<file path="src/rtl/shared_pkg.sv">
// Shared UART definitions: data width, receive-controller state enum and
// status counter width.
package shared_pkg;

  localparam int DATA_WIDTH = 8;
  localparam int ERR_CNT_W  = 8;

  // Prefixed names keep these apart from the receiver's own state enum.
  typedef enum logic [1:0] {
    CTRL_OFF   = 2'd0,
    CTRL_RUN   = 2'd1,
    CTRL_FLUSH = 2'd2
  } uart_rx_ctrl_state_e;

endpackage

</file>
<file path="src/rtl/uart_rx_ctrl_fifo.sv">
// Show-ahead synchronous FIFO with occupancy count and synchronous clear.
// Contract: push while full only together with pop; pop only while non-empty.
module sync_fifo #(
  parameter int  WIDTH = 9,
  parameter int  DEPTH = 8,
  localparam int PW    = $clog2(DEPTH),
  localparam int CW    = $clog2(DEPTH + 1)
) (
  input  logic             clk,
  input  logic             rst,
  input  logic             clr,
  input  logic             push,
  input  logic             pop,
  input  logic [WIDTH-1:0] wdata,
  output logic [WIDTH-1:0] rdata,
  output logic [CW-1:0]    count
);

  logic [WIDTH-1:0] mem_q [DEPTH];
  logic [PW-1:0]    wr_ptr_q, wr_ptr_d;
  logic [PW-1:0]    rd_ptr_q, rd_ptr_d;
  logic [CW-1:0]    count_q, count_d;

  always_comb begin
    wr_ptr_d = wr_ptr_q;
    rd_ptr_d = rd_ptr_q;
    count_d  = count_q;
    if (clr) begin
      wr_ptr_d = '0;
      rd_ptr_d = '0;
      count_d  = '0;
    end else begin
      if (push) wr_ptr_d = wr_ptr_q + PW'(1);
      if (pop)  rd_ptr_d = rd_ptr_q + PW'(1);
      case ({push, pop})
        2'b10:   count_d = count_q + CW'(1);
        2'b01:   count_d = count_q - CW'(1);
        default: count_d = count_q;
      endcase
    end
  end

  always_ff @(posedge clk or posedge rst) begin
    if (rst) begin
      wr_ptr_q <= '0;
      rd_ptr_q <= '0;
      count_q  <= '0;
    end else begin
      wr_ptr_q <= wr_ptr_d;
      rd_ptr_q <= rd_ptr_d;
      count_q  <= count_d;
    end
  end

  // Storage has no reset; the head is only meaningful while count != 0.
  always_ff @(posedge clk) begin
    if (push && !clr) mem_q[wr_ptr_q] <= wdata;
  end

  assign rdata = mem_q[rd_ptr_q];
  assign count = count_q;

endmodule

</file>
<file path="src/rtl/uart_rx_ctrl.sv">
// Receive-side controller: tags received bytes with pending errors, buffers
// them in a FIFO, and keeps overrun/error-count/threshold/timeout status.
module uart_rx_ctrl
  import shared_pkg::*;
#(
  parameter int  FIFO_DEPTH     = 8,
  parameter int  THRESHOLD      = 4,
  parameter int  TIMEOUT_CYCLES = 64,
  localparam int CW             = $clog2(FIFO_DEPTH + 1),
  localparam int TW             = $clog2(TIMEOUT_CYCLES)
) (
  input  logic                  clk,
  input  logic                  rst,
  input  logic                  en,
  input  logic                  flush,
  input  logic                  irq_clr,
  input  logic [DATA_WIDTH-1:0] rx_data,
  input  logic                  rx_done,
  input  logic                  rx_error,
  output logic [DATA_WIDTH-1:0] out_data,
  output logic                  out_err,
  output logic                  out_valid,
  input  logic                  out_ready,
  output logic [CW-1:0]         count,
  output logic                  overrun,
  output logic [ERR_CNT_W-1:0]  err_cnt,
  output logic                  thresh_irq,
  output logic                  timeout_irq,
  output uart_rx_ctrl_state_e   state_dbg
);

  uart_rx_ctrl_state_e state_q, state_d;
  logic                 err_pend_q, err_pend_d;
  logic                 overrun_q, overrun_d;
  logic [ERR_CNT_W-1:0] err_cnt_q, err_cnt_d;
  logic                 thresh_q, thresh_d;
  logic                 timeout_q, timeout_d;
  logic [TW-1:0]        tmo_cnt_q, tmo_cnt_d;

  logic                  in_run, in_flush;
  logic                  push, pop, push_req, drop, full, tag, run_idle, tmo_fire;
  logic [CW-1:0]         fifo_count;
  logic [DATA_WIDTH:0]   fifo_head;

  sync_fifo #(
    .WIDTH (DATA_WIDTH + 1),
    .DEPTH (FIFO_DEPTH)
  ) u_fifo (
    .clk   (clk),
    .rst   (rst),
    .clr   (in_flush),
    .push  (push),
    .pop   (pop),
    .wdata ({tag, rx_data}),
    .rdata (fifo_head),
    .count (fifo_count)
  );

  // Stream handshake: out_valid/out_data/out_err are stable while out_valid=1
  // and out_ready=0; a transfer happens in every cycle with out_valid & out_ready.
  always_comb begin
    in_run    = (state_q == CTRL_RUN);
    in_flush  = (state_q == CTRL_FLUSH);
    full      = (fifo_count == CW'(FIFO_DEPTH));
    out_valid = (fifo_count != '0) && !in_flush;
    pop       = out_valid && out_ready;
    push_req  = in_run && rx_done;
    push      = push_req && (!full || pop);
    drop      = push_req && full && !pop;
    tag       = err_pend_q | rx_error;
    out_data  = out_valid ? fifo_head[DATA_WIDTH-1:0] : '0;
    out_err   = out_valid ? fifo_head[DATA_WIDTH] : 1'b0;
  end

  always_comb begin
    state_d = state_q;
    if (flush) begin
      state_d = CTRL_FLUSH;
    end else begin
      case (state_q)
        CTRL_OFF:   state_d = en ? CTRL_RUN : CTRL_OFF;
        CTRL_RUN:   state_d = en ? CTRL_RUN : CTRL_OFF;
        CTRL_FLUSH: state_d = en ? CTRL_RUN : CTRL_OFF;
        default:    state_d = CTRL_OFF;
      endcase
    end
  end

  always_comb begin
    err_pend_d = err_pend_q;
    if (!in_run || push) err_pend_d = 1'b0;
    else if (rx_error)   err_pend_d = 1'b1;

    err_cnt_d = irq_clr ? '0 : err_cnt_q;
    if (push && tag && (err_cnt_d != '1)) err_cnt_d = err_cnt_d + ERR_CNT_W'(1);

    overrun_d = drop | (overrun_q & ~irq_clr);
    thresh_d  = (fifo_count >= CW'(THRESHOLD));

    // Counter holds at its terminal value, so the flag fires only on arrival.
    run_idle  = in_run && (fifo_count != '0) && !push && !pop;
    tmo_cnt_d = '0;
    tmo_fire  = 1'b0;
    if (run_idle) begin
      if (tmo_cnt_q != TW'(TIMEOUT_CYCLES - 1)) tmo_cnt_d = tmo_cnt_q + TW'(1);
      else                                      tmo_cnt_d = tmo_cnt_q;
      tmo_fire = (tmo_cnt_q == TW'(TIMEOUT_CYCLES - 2));
    end
    timeout_d = tmo_fire | (timeout_q & ~irq_clr);
  end

  always_ff @(posedge clk or posedge rst) begin
    if (rst) begin
      state_q    <= CTRL_OFF;
      err_pend_q <= 1'b0;
      overrun_q  <= 1'b0;
      err_cnt_q  <= '0;
      thresh_q   <= 1'b0;
      timeout_q  <= 1'b0;
      tmo_cnt_q  <= '0;
    end else begin
      state_q    <= state_d;
      err_pend_q <= err_pend_d;
      overrun_q  <= overrun_d;
      err_cnt_q  <= err_cnt_d;
      thresh_q   <= thresh_d;
      timeout_q  <= timeout_d;
      tmo_cnt_q  <= tmo_cnt_d;
    end
  end

  assign count       = fifo_count;
  assign overrun     = overrun_q;
  assign err_cnt     = err_cnt_q;
  assign thresh_irq  = thresh_q;
  assign timeout_irq = timeout_q;
  assign state_dbg   = state_q;

endmodule

</file>
<file path="config.mk">
export PLATFORM = asap7
export DESIGN_NAME = uart_rx_ctrl
export DESIGN_NICKNAME = d
export VERILOG_FILES = /design/src/rtl/shared_pkg.sv /design/src/rtl/uart_rx_ctrl_fifo.sv /design/src/rtl/uart_rx_ctrl.sv
export SDC_FILE = /design/constraint.sdc
export NUM_CORES = 1
export LEC_CHECK = 0
export BUFFER_PORTS_ARGS = -buffer_cell BUFx4_ASAP7_75t_R
export CAP_MARGIN = 20
export CORE_UTILIZATION = 35
export CORNER = TC
export CTS_CLUSTER_SIZE = 12
export DETAILED_ROUTE_END_ITERATION = 7
export PLACE_DENSITY = 0.53
export SYNTH_ARGS = -nofsm -noshare
export SYNTH_HDL_FRONTEND = slang
export SYNTH_HIERARCHICAL = 1
export SYNTH_MINIMUM_KEEP_SIZE = 0
export SYNTH_SLANG_ARGS = --single-unit
</file>
<file path="constraint.sdc">
# times in ps, capacitances in fF
create_clock -name clk -period 1165 [get_ports clk]
set_clock_uncertainty 15 [all_clocks]
set_input_delay 58.25 -clock clk [delete_from_list [all_inputs] [get_ports clk]]
set_output_delay 58.25 -clock clk [all_outputs]
set_load 0.5 [all_outputs]
</file>
# --- Word-level counts from Yosys, hierarchy flattened ---
# Memory sizes are Yosys's and may differ from the RTL's.
# Cells that the tools add are included.
word_totals:
  regBits: 30
  ram_bits: 72
  in_bits: 16
  output_inout_bits: 27
  word_cells: 79
  n_memories: 1
memory_table:
  columns: ["memory", "words", "word_bits", "rd", "rd_ports_with_merged_regs", "write_ports", "line_no", "source"]
  rows:
  - ["u_fifo.mem_q", 8, 9, 1, 0, 1, "uart_rx_ctrl_fifo.sv:19", "logic [WIDTH-1:0] mem_q [DEPTH];"]
op_classes:
  n_addsub: 6
  order_cmp: 1
  n_eq_ne: 9
  muxes: 20
  bitwise: 6
  n_reduce_logical: 26
ops:
  columns: ["cell", "n"]
  rows:
  - ["two-way mux 8 bit", 3]
  - ["logical AND 1 bit", 12]
  - ["two-way mux 3 bit", 4]
  - ["two-way mux 6 bit", 2]
  - ["adder 8 x 1 -> 8 bit (second input constant)", 1]
  - ["two-way mux 1 bit", 8]
  - ["inequality test 8 bit (second input constant)", 1]
  - ["case mux 4 bit (2 select lines)", 1]
  - ["adder 3 x 1 -> 3 bit (second input constant)", 2]
  - ["adder 6 x 1 -> 6 bit (second input constant)", 1]
  - ["equality test 6 bit (second input constant)", 1]
  - ["inequality test 6 bit (second input constant)", 1]
  - ["nonzero test 2 bit", 3]
  - ["zero test 1 bit", 5]
  - ["adder 4 x 1 -> 4 bit (second input constant)", 1]
  - ["equality test 2 x 1 -> 1 bit (second input constant)", 2]
  - ["equality test 2 bit (second input constant)", 2]
  - ["equality test 4 bit (second input constant)", 1]
  - ["greater-or-equal comparator 4 x 3 -> 1 bit (second input constant)", 1]
  - ["two-way mux 4 bit", 1]
  - ["nonzero test 4 bit", 1]
  - ["subtractor 4 x 1 -> 4 bit (second input constant)", 1]
  - ["bitwise OR 1 bit", 3]
  - ["nonzero test 3 bit", 1]
  - ["7 further kinds", 9]

# --- Logic depth before layout (Yosys ltp) ---
# Gate-level depths: netlist of run 1.
depth:
  depth_word: 11
  mapped_depth: 14
  depth_no_buf: 13

# --- Modules after synthesis ---
# The synthesis of run 1 kept the hierarchy.
by_module_without_submodules:
  columns: ["module", "n_inst", "cells_each", "area_each_um2", "seq_area_each_um2"]
  rows:
  - ["sync_fifo", 1, 439, 58.539, 24.786]
  - ["uart_rx_ctrl", 1, 129, 16.971, 7.582]

# --- Least setup slack after synthesis of run 1 ---
# No wires, ideal clock.
synth_path:
  path_type: "register to register"
  start: "reg u_fifo.count_q[2] (netlist: u_fifo/count[2])"
  end: "reg u_fifo.count_q[2] (netlist: u_fifo/count[2])"
  setup_ps: 23.8
  t_arrival_ps: 366.0
  required_time_ps: 1126.2
  setup_slack_ps: 760.2
  stages_incl_launch_ff: 14
  path_buffers: 1
  period_less_slack_ps: 404.8
  cell_sequence: "DFFASRHQNx1 INVx1 OR4x1 OA21x2 NAND2x1 INVx2 OA21x2 INVx3 BUFx6f AND2x2 FAx1 AND3x1 OR3x1 AOI21x1"
synth_between:
  elab_chain_len: 8
  word_cells_on_any_way: 14
  classes_between: "add/sub (2); eq/ne (3); mux (2); reduce/logical (7)"
synth_lines:
  columns: ["element", "line_no", "source"]
  rows:
  - ["start: declaration", "uart_rx_ctrl_fifo.sv:22", "logic [CW-1:0] count_q, count_d;"]
  - ["start signal: assignment", "uart_rx_ctrl_fifo.sv:51", "count_q <= count_d;"]
  - ["nonzero test 4 bit (*)", "uart_rx_ctrl.sv:65", "out_valid = (fifo_count != '0) && !in_flush;"]
  - ["logical AND 1 bit (*)", "uart_rx_ctrl.sv:65", null]
  - ["logical AND 1 bit (*)", "uart_rx_ctrl.sv:66", "pop = out_valid && out_ready;"]
  - ["named net pop", "uart_rx_ctrl.sv:41", "logic push, pop, push_req, drop, full, tag, run_idle, tmo_fire;"]
  - ["logical OR 1 bit (*)", "uart_rx_ctrl.sv:68", "push = push_req && (!full || pop);"]
  - ["logical AND 1 bit (*)", "uart_rx_ctrl.sv:68", null]
  - ["named net push", "uart_rx_ctrl.sv:41", null]
  - ["equality test 2 x 1 -> 1 bit / equality test 2 bit (equally long branches)", "uart_rx_ctrl_fifo.sv:35", "case ({push, pop})"]
  - ["case mux 4 bit (2 select lines)", "uart_rx_ctrl_fifo.sv:35", null]
  - ["two-way mux 4 bit", "uart_rx_ctrl_fifo.sv:28", "if (clr) begin"]
# Mark *: on every way through the listed nets, which the timed path passes. The rest lies on a longest branch.
# A chain may end at the register's enable or synchronous reset.

# --- Final worst setup path of run 1 ---
layout_path:
  start: "reg u_fifo.rd_ptr_q[1]"
  end: "out out_data[6]"
layout_between:
  elab_chain_len: 2
layout_lines:
  columns: ["element", "line_no", "source"]
  rows:
  - ["start: declaration", "uart_rx_ctrl_fifo.sv:21", "logic [PW-1:0] rd_ptr_q, rd_ptr_d;"]
  - ["start signal: assignment", "uart_rx_ctrl_fifo.sv:50", "rd_ptr_q <= rd_ptr_d;"]
  - ["memory read (8 x 9 bit)", null, null]
  - ["named net fifo_head[6]", "uart_rx_ctrl.sv:43", "logic [DATA_WIDTH:0] fifo_head;"]
  - ["two-way mux 8 bit", "uart_rx_ctrl.sv:71", "out_data = out_valid ? fifo_head[DATA_WIDTH-1:0] : '0;"]
  - ["end: declaration", "uart_rx_ctrl.sv:20", "output logic [DATA_WIDTH-1:0] out_data,"]
# The timed path passes the listed nets, and every way through them passes these cells.

==> results of run 1 <==
## placed cells by master (no fill, tap or decap), types with 4 or more instances in the layout
cell / Yosys / routed
OA211x2: 32 / 32
XNOR2x2: 7 / 7
OR2x2: 15 / 15
OAI21x1: 12 / 12
NOR2x1: 7 / 7
AND4x1: 4 / 4
OR4x1: 4 / 4
TIEHIx1: 2 / 30
AND3x1: 11 / 11
AND2x2: 19 / 19
DFFASRHQNx1: 30 / 30
NAND2x2: 4 / 4
BUFx2: 11 / 4
DFFHQNx1: 72 / 72
NAND2x1: 108 / 108
OR3x1: 18 / 18
OR5x1: 7 / 7
AO21x1: 13 / 13
OA21x2: 85 / 85
BUFx4: 0 / 51
INVx1: 64 / 64
## how the worst min path moves through the flow
stage / startpoint / depth (start not counted) / endpoint
3_3_place_gp: u_fifo/mem_q[6][6] / 2 / u_fifo/mem_q[6][6]
6_report: irq_clr / 3 / err_cnt[6]
2_1_floorplan: flush / 0 / state_dbg[1]
4_1_cts: irq_clr / 3 / err_cnt[6]
3_5_place_dp: u_fifo/mem_q[6][0] / 2 / u_fifo/mem_q[6][0]
5_1_grt: en / 2 / state_dbg[0]
## per-layer routing
layer,global-route usage [%],vias to the layer above,part of all wire [%]
M2,16.0,2706,46
M7,0,-,0
M3,12.4,182,47
M6,0,0,0
M1,-,1948,-
M4,1.88,45,4.7
M5,1.59,0,2.5
## power breakdown
part	leakage, nW	internal, mW	total (mW)	switching [mW]
Combinational	54.0	0.0612	0.105	0.0441
Sequential	19.7	0.104	0.110	0.00641
Clock	2.56	0.0258	0.0651	0.0393
Total	76.3	0.191	0.281	0.0898
## worst max-delay path, cell delays in order (launching register included)
cell and delay [ps]:
DFFASRHQNx1 59, BUFx3 52, INVx1 97, OA211x2 77
OR3x1 32, OA21x2 19, AND2x2 22, BUFx4 26
## stage by stage
| stage | std cells | util (%) | setup slack [ps] |
|---|---|---|---|
| detailed placement | 715 | 37.7 | 676 |
| global placement | 715 | 37.7 | 682 |
| CTS | 735 | 38.8 | 627 |
| floorplan | 596 | - | 760 |
| global route | 735 | 38.8 | 609 |
| finish | 735 | 38.8 | 634 |
## cell type report
type / count / area, um2 / area share (%)
tie cells: 30 / 1.31 / 1.58
inverters: 68 / 3.05 / 3.68
clock buffers: 10 / 1.36 / 1.64
clock inverters: 6 / 0.831 / 1.00
repair buffers: 48 / 4.75 / 5.74
multi-input cells: 363 / 36.0 / 43.5
flip-flops and latches: 102 / 32.4 / 39.1
well taps: 108 / 3.15 / 3.80
## cell families (layout without fill, tap and decap cells)
group                      count (synthesis)  in the layout  share of synthesized area (%)
DFF                                      102            102                           42.9
and+or+nand+nor                          204            204                           24.6
xor gates and xnor gates                   8              8                           1.72
buffers and inverters                    101            132                           9.31
adders and majority gates                  1              1                          0.270
AOI/OAI and AO/OA                        150            150                           21.1
other                                      2             30                          0.116
## timing repair
item / 4_1_cts / 5_1_grt
hold buffers: 4 / 0
endpoints found under the setup margin: 0 / 0
endpoints found under the hold margin: 12 / 0
## registers in the layout, indices dropped and copies added, names as in the netlist
signal,cells
u_fifo/rd_ptr_q,3
tmo_cnt_q,6
thresh_irq,1
err_cnt,8
u_fifo/mem_q,72
err_pend_q,1
overrun,1
state_dbg,2
timeout_irq,1
u_fifo/count,4
u_fifo/wr_ptr_q,3
==> out/metrics.cfg, run 1 <==
[detailed_routing]
vias=4881
routed_wl_um=1480
drc_errors=0
dr_wl_m4_um=70
wl_m2_um=674
vias_per_cell=6.64
drt_first_pass_iters=3
antenna_left=0
wl_per_cell_um=2.01
drtIter0Drc=84
dr_wl_m3_um=694

[run]
cap_violations=0

[worst_setup_path]
cp-end-kind=output pin
r2r_slack_ps=665
cp.arrival_ps=457
crit_fanout=38
critical_path_required_ps=1092
reg2regPathDepth=10
reg2reg_to=u_fifo/mem_q[7][3]
worstSetupStartpointType=flop
worstSetupStartpoint=u_fifo/rd_ptr_q[1]
crit_end=out_data[6]
r2r-start=u_fifo/count[2]
path_class=flop to output pin

[worst_hold_path]
hp-class=primary input to flop

[yosys]
ys_seq_area_share_pct=42.9
syn-cell-area_um2=75.5
syn-instance-count=568
synth_top_cells_by_count=NAND2x1 (108), OA21x2 (85), DFFHQNx1 (72)
ys_top_cells_by_area=DFFHQNx1 (28%), DFFASRHQNx1 (15%), NAND2x1 (13%)
synth_top_area_cell=DFFHQNx1
ys_warn_count=33
ys_ff_latch=102
synth_area_per_cell_um2=0.133
async_reset_ff_share_pct=29.4
synth_cell_type_count=37
synth_most_common_cell=NAND2x1
netlist.area_leader.share_pct=27.8
synth_flop_cell=DFFHQNx1

[sta]
slew_headroom_pct=42.5
period_needed_ps=531
rsz0062_at_grt=false
fin_setup_tns_ps=0
whs_ps=7.63
post-route-period-util_pct=45.5
timing.fmax_mhz=1880
setup_viol=0
tightest_slew_ps=184
final_hold_viol_count=0
finalMaxSlewViolations=0

[cts]
h-tree-depth=3
clockBufferDepth=2
tritoncts=done
clock-root-buffer=BUFx4
clock_sinks=102
cts_setup_buffers=0
clock_latency_ps=70
numCtsBuffers=9
ctsResizeCount=0
clk_pin_slew_ps=32

[outcome]
status=finished clean

[cells_and_area]
final_nets=639
fin_area_um2=82.8
syn_to_final_growth_pct=9.71
antenna_cells=0
num-fill-cells=1031
layout-drive-gt1-share_pct=37.8

[global_route]
grt-ovfl-total=0
grt_max_degree=49
grt_usage_pct=6.52
grt_pass1_wl_um=2310
grt_pass1_vias=4470

[floorplan]
dieArea_um2=278
die_h_um=16.7
ioPinCount=43
coreArea_um2=213
initial_utilization_pct=35.4
die_x_um=16.7
fp-row-count=54

[power_and_ir_drop]
power_leakage_nw=76.3
p_per_area_nw_per_um2=3390
p_total_mw=0.281
ir_worst_vdd_uv=812

[placed_design]
portBuffers=42
place_area_um2=80.4
dp_hpwl_um=992
routabilityCongestion=0.533

No activity file was read; power rests on OpenSTA's default activity.
==> run 2, diff against run 1 <==
PLACE_DENSITY = 0.55   (was 0.53)
clock period = 480 ps   (was 1165 ps; I/O delays follow)
==> out/metrics.cfg, run 2 (same netlist as run 1, synthesis figures left out) <==
[cts]
numCtsBuffers=9  ; unchanged
clock_latency_ps=68  ; -2 ps
clock-root-buffer=BUFx4
cts_setup_buffers=0  ; unchanged
postCtsHoldBufs=32  ; +28
clockBufferDepth=2  ; unchanged
clk_pin_slew_ps=29  ; -3 ps
tritoncts=done
clock_sinks=102  ; unchanged
h-tree-depth=3  ; unchanged
ctsResizeCount=0  ; unchanged

[worst_setup_path]
critPathMostFrequentCell=OA21x2
cp-end-kind=flop
critPathSlowestCell=DFFASRHQNx1
slowest_delay_ps=78  ; -18 ps
crit_path_cell_trace=INVx1, OR4x1, OA21x2, NAND2x1, INVx2, OA21x2, INVx3, OR5x1, BUFx3, NAND2x1, OA21x2
worstSetupStartpointType=flop
path_class=flop to flop
critical_path_required_ps=519  ; -572 ps
cp.arrival_ps=469  ; +12 ps
crit_fanout=18  ; -53%

[global_route]
grt_pass1_wl_um=2350  ; +1.9%
grt_pass1_vias=4687  ; +4.9%
grt_max_degree=48  ; -2.0%
grt-ovfl-total=0  ; unchanged
grt_usage_pct=6.59  ; +0.069 points

[floorplan]
initial_utilization_pct=35.4  ; unchanged
dieArea_um2=278  ; unchanged
ioPinCount=43  ; unchanged
coreArea_um2=213  ; unchanged
die_x_um=16.7  ; unchanged
die_h_um=16.7  ; unchanged
fp-row-count=54  ; unchanged

[cells_and_area]
layout_common_cells=NAND2x1 (108), OA21x2 (85), DFFHQNx1 (72), INVx1 (64), BUFx4 (51)
fin_area_um2=85.7  ; +3.5%
antenna_cells=0  ; unchanged
final_common_cell=NAND2x1
seq_area_um2=32.4  ; unchanged
final_core_util_pct=40.2  ; +1.4 points
num-fill-cells=1084  ; +5.1%
largest_reg_flops=72  ; unchanged
multi_input_area_um2=36.0  ; unchanged
syn_to_final_growth_pct=13.6
top_register=u_fifo/mem_q
layout-drive-gt1-share_pct=41.5  ; +3.7 points
final_nets=679  ; +6.3%

[run]
cap_violations=0  ; unchanged

[sta]
fin_setup_tns_ps=0  ; unchanged
slew_headroom_pct=45.4  ; +2.9 points
post-route-period-util_pct=89.5
tightest_slew_ps=175  ; -9.17 ps
setup_viol=0  ; unchanged
finalMaxSlewViolations=0  ; unchanged
final_hold_viol_count=0  ; unchanged
rsz0062_at_grt=false
whs_ps=2.32  ; -5.31 ps
period_needed_ps=430
timing.fmax_mhz=2330

[placed_design]
dp_hpwl_um=994  ; +0.18%
routabilityCongestion=0.515  ; -3.4%
place_area_um2=81.4  ; +1.3%
portBuffers=42  ; unchanged

[power_and_ir_drop]
p_per_area_nw_per_um2=7980  ; +140%
power_leakage_nw=80.7  ; +5.8%
ir_worst_vdd_uv=1880  ; +130%

[detailed_routing]
drt_first_pass_iters=3  ; unchanged
dr_wl_m3_um=745  ; +7.3%
vias=5092  ; +4.3%
drtIter0Drc=100  ; +19%
routed_wl_um=1490  ; +1.0%
dr_wl_m4_um=62  ; -11%
vias_per_cell=6.57  ; -1.1%
wl_m2_um=637  ; -5.5%
drc_errors=0  ; unchanged
wl_per_cell_um=1.92  ; -4.2%
antenna_left=0  ; unchanged

[outcome]
status=finished clean

[worst_hold_path]
hp-class=primary input to async pin

run 2: area by class of cell:
class                      count  share of cell area [%]
tap                          108                    3.67
multi-input combinational    363                    42.0
sequential                   102                    37.7
tie                           30                    1.53
clock buffer                  13                    1.94
inverter                      68                    3.55
clock inverter                 3                   0.340
timing repair buffer          88                    9.20
run 2: path summary, 6_finish.rpt:
check | to | startpoint | cells after the start | slack, ps
max | u_fifo/mem_q[6][3] | u_fifo/count[2] | 11 | 50
min | u_fifo/count[1] | rst | 5 | 2
max reg2reg | u_fifo/mem_q[6][3] | u_fifo/count[2] | 11 | 50
min reg2reg | u_fifo/mem_q[6][6] | u_fifo/mem_q[6][6] | 2 | 48
max in group asynchronous | tmo_cnt_q[0] | rst | 3 | 410
min in group clk | err_pend_q | rx_error | 5 | 8
run 2: per-stage QoR:
step	std cells	setup WS, ps	power [mW]
2_1_floorplan	596	75.2	0.470
3_3_place_gp	726	55.9	0.534
3_5_place_dp	726	48.8	0.534
4_1_cts	774	49.6	0.689
5_1_grt	775	31.1	0.708
6_report	775	50.3	0.685
run 2: critical path, delay by kind of cell, from the launching register on:
family                 cells  cell delay, ps
AOI/OAI and AO/OA          3              96
and+or+nand+nor            4             117
buffers and inverters      4             104
DFF                        1              78
run 2: metal layers:
metal	GRT usage (%)	vias up	share of wire [%]
M1	-	2028	-
M2	15.3	2816	43
M3	13.4	191	50
M4	1.21	57	4.2
M5	2.10	0	3.0
M6	0	0	0
M7	0	-	0
run 2: where the power goes:
| part | internal, mW | total, mW | switching (mW) |
|---|---|---|---|
| registers | 0.252 | 0.268 | 0.0163 |
| logic | 0.154 | 0.260 | 0.106 |
| clock network | 0.0688 | 0.156 | 0.0876 |
| total | 0.474 | 0.685 | 0.210 |
==> run 3, diff against run 2 <==
CORE_UTILIZATION = 50   (was 35)
HOLD_SLACK_MARGIN = 12.0   (was unset)
PLACE_DENSITY = 0.73   (was 0.55)
==> out/metrics.cfg, run 3 (same netlist as run 1, synthesis figures left out) <==
[power_and_ir_drop]
ir_worst_vdd_uv=2240  ; +19%
p_per_area_nw_per_um2=7800  ; -2.3%
power_leakage_nw=81.1  ; +0.52%

[global_route]
grt_max_degree=49  ; +2.1%
grt_pass1_vias=4743  ; +1.2%
grt-ovfl-total=0  ; unchanged
grt_pass1_wl_um=2250  ; -4.3%
grt_usage_pct=8.44  ; +1.9 points

[detailed_routing]
drc_errors=0  ; unchanged
wl_per_cell_um=1.81  ; -6.0%
vias_per_cell=6.69  ; +1.9%
drtIter0Drc=72  ; -28%
routed_wl_um=1390  ; -6.8%
antenna_left=0  ; unchanged
vias=5140  ; +0.94%
drt_first_pass_iters=3  ; unchanged

[placed_design]
pre_cts_slack_ps=51.0  ; +2.21 ps
routabilityCongestion=0.566  ; +10%
dp_hpwl_um=913  ; -8.1%
place_area_um2=80.7  ; -0.79%
portBuffers=42  ; unchanged

[cts]
cts_setup_buffers=0  ; unchanged
tritoncts=done
clock-root-buffer=BUFx4
clk_pin_slew_ps=30  ; about the same
h-tree-depth=3  ; unchanged
clockBufferDepth=2  ; unchanged
clock_latency_ps=67  ; about the same
clock_sinks=102  ; unchanged
numCtsBuffers=9  ; unchanged
ctsResizeCount=0  ; unchanged

[floorplan]
coreArea_um2=149  ; -30%
dieArea_um2=204  ; -27%
fp-row-count=45  ; -17%
ioPinCount=43  ; unchanged
initial_utilization_pct=50.7  ; +15 points
die_x_um=14.3  ; -14%
die_h_um=14.3  ; -14%

[sta]
post-route-period-util_pct=89.7  ; +0.15 points
timing.fmax_mhz=2320  ; -0.17%
fin_ws_ps=49.6  ; -0.735 ps
rsz0062_at_grt=false
setup_viol=0  ; unchanged
fin_setup_tns_ps=0  ; unchanged
period_needed_ps=430  ; +0.735 ps
tightest_slew_ps=173  ; -1.49 ps
final_hold_viol_count=0  ; unchanged
finalMaxSlewViolations=0  ; unchanged
slew_headroom_pct=45.8  ; +0.46 points

[cells_and_area]
num-fill-cells=771  ; -29%
layout_common_cells=NAND2x1 (108), OA21x2 (85), DFFHQNx1 (72), INVx1 (64), BUFx4 (51)
final_common_cell=NAND2x1
antenna_cells=0  ; unchanged
largest_reg_flops=72  ; unchanged
final_nets=690  ; +1.6%
fin_area_um2=86.3  ; +0.61%
layout-drive-gt1-share_pct=42.5  ; +0.95 points
syn_to_final_growth_pct=14.2
top_register=u_fifo/mem_q

[worst_setup_path]
cp.arrival_ps=467  ; -2 ps
cp-end-kind=flop
r2r-start=u_fifo/count[2]
critical_path_required_ps=516  ; -3 ps
reg2regPathDepth=12  ; +1
worstSetupStartpointType=flop
reg2reg_to=u_fifo/count[2]
path_class=flop to flop
crit_fanout=12  ; -6
r2r_slack_ps=50  ; about the same

[outcome]
status=finished clean

[worst_hold_path]
hold_depth=5
holdPathEnd=tmo_cnt_q[4]
min_from=rx_done
hp-class=primary input to flop

[run]
cap_violations=0  ; unchanged

[run 3: how the worst max path moves through the flow]
stage,to,slack (ps),depth (start not counted),from
2_1_floorplan,u_fifo/count[2],75,13,u_fifo/count[2]
3_3_place_gp,u_fifo/count[2],60,12,u_fifo/count[2]
3_5_place_dp,u_fifo/count[2],51,12,u_fifo/count[2]
4_1_cts,u_fifo/count[2],54,12,u_fifo/count[2]
5_1_grt,u_fifo/mem_q[0][3],36,11,u_fifo/count[2]
6_report,u_fifo/count[2],50,12,u_fifo/count[2]
[run 3: worst max-delay path, cell delays in order, from the launching register on]
cell         delay [ps]
DFFASRHQNx1          76
INVx1                26
OR4x1                46
OA21x2               34
NAND2x1              25
INVx2                11
OA21x2               36
INVx3                23
AND2x2               27
FAx1                 21
AND3x1               28
OR3x1                32
AOI21x1              13
[run 3: repair_timing]
item / in CTS / in global routing
hold buffers: 38 / 8
setup endpoints to repair: 0 / 0
hold endpoints to repair: 119 / 36
[run 3: cell type report]
| cell class | instances | area, um2 | area share [%] |
|---|---|---|---|
| tie cells | 30 | 1.31 | 1.52 |
| multi-input cells | 363 | 36.0 | 41.8 |
| flip-flops and latches | 102 | 32.4 | 37.5 |
| repair buffers | 99 | 8.72 | 10.1 |
| clock inverters | 5 | 0.875 | 1.01 |
| clock buffers | 11 | 1.30 | 1.50 |
| well taps | 90 | 2.62 | 3.04 |
| inverters | 68 | 3.05 | 3.53 |
[run 3: stage by stage]
stage | power [mW] | instances | utilization [%] | hold WS [ps]
floorplan | 0.470 | 596 | - | -1.38
global placement | 0.530 | 706 | 54.2 | 22.3
detailed placement | 0.531 | 706 | 54.2 | 22.5
CTS | 0.675 | 760 | 57.5 | 12.4
global route | 0.696 | 768 | 57.9 | 14.3
finish | 0.673 | 768 | 57.9 | 17.4
[run 3: report_power, final]
group	leakage, nW	internal (mW)	switching (mW)
Clock	2.16	0.0555	0.0883
Combinational	59.2	0.155	0.106
Sequential	19.7	0.252	0.0160
Total	81.1	0.462	0.211
[run 3: routing by layer]
layer  track usage [%]  vias to the layer above  routed length [um]
M1                   -                     2049                   -
M2                19.2                     2800                 558
M3                17.0                      242                 695
M4                2.37                       49                  98
M5                2.49                        0                  36
M6                   0                        0                   0
M7                   0                        -                   0
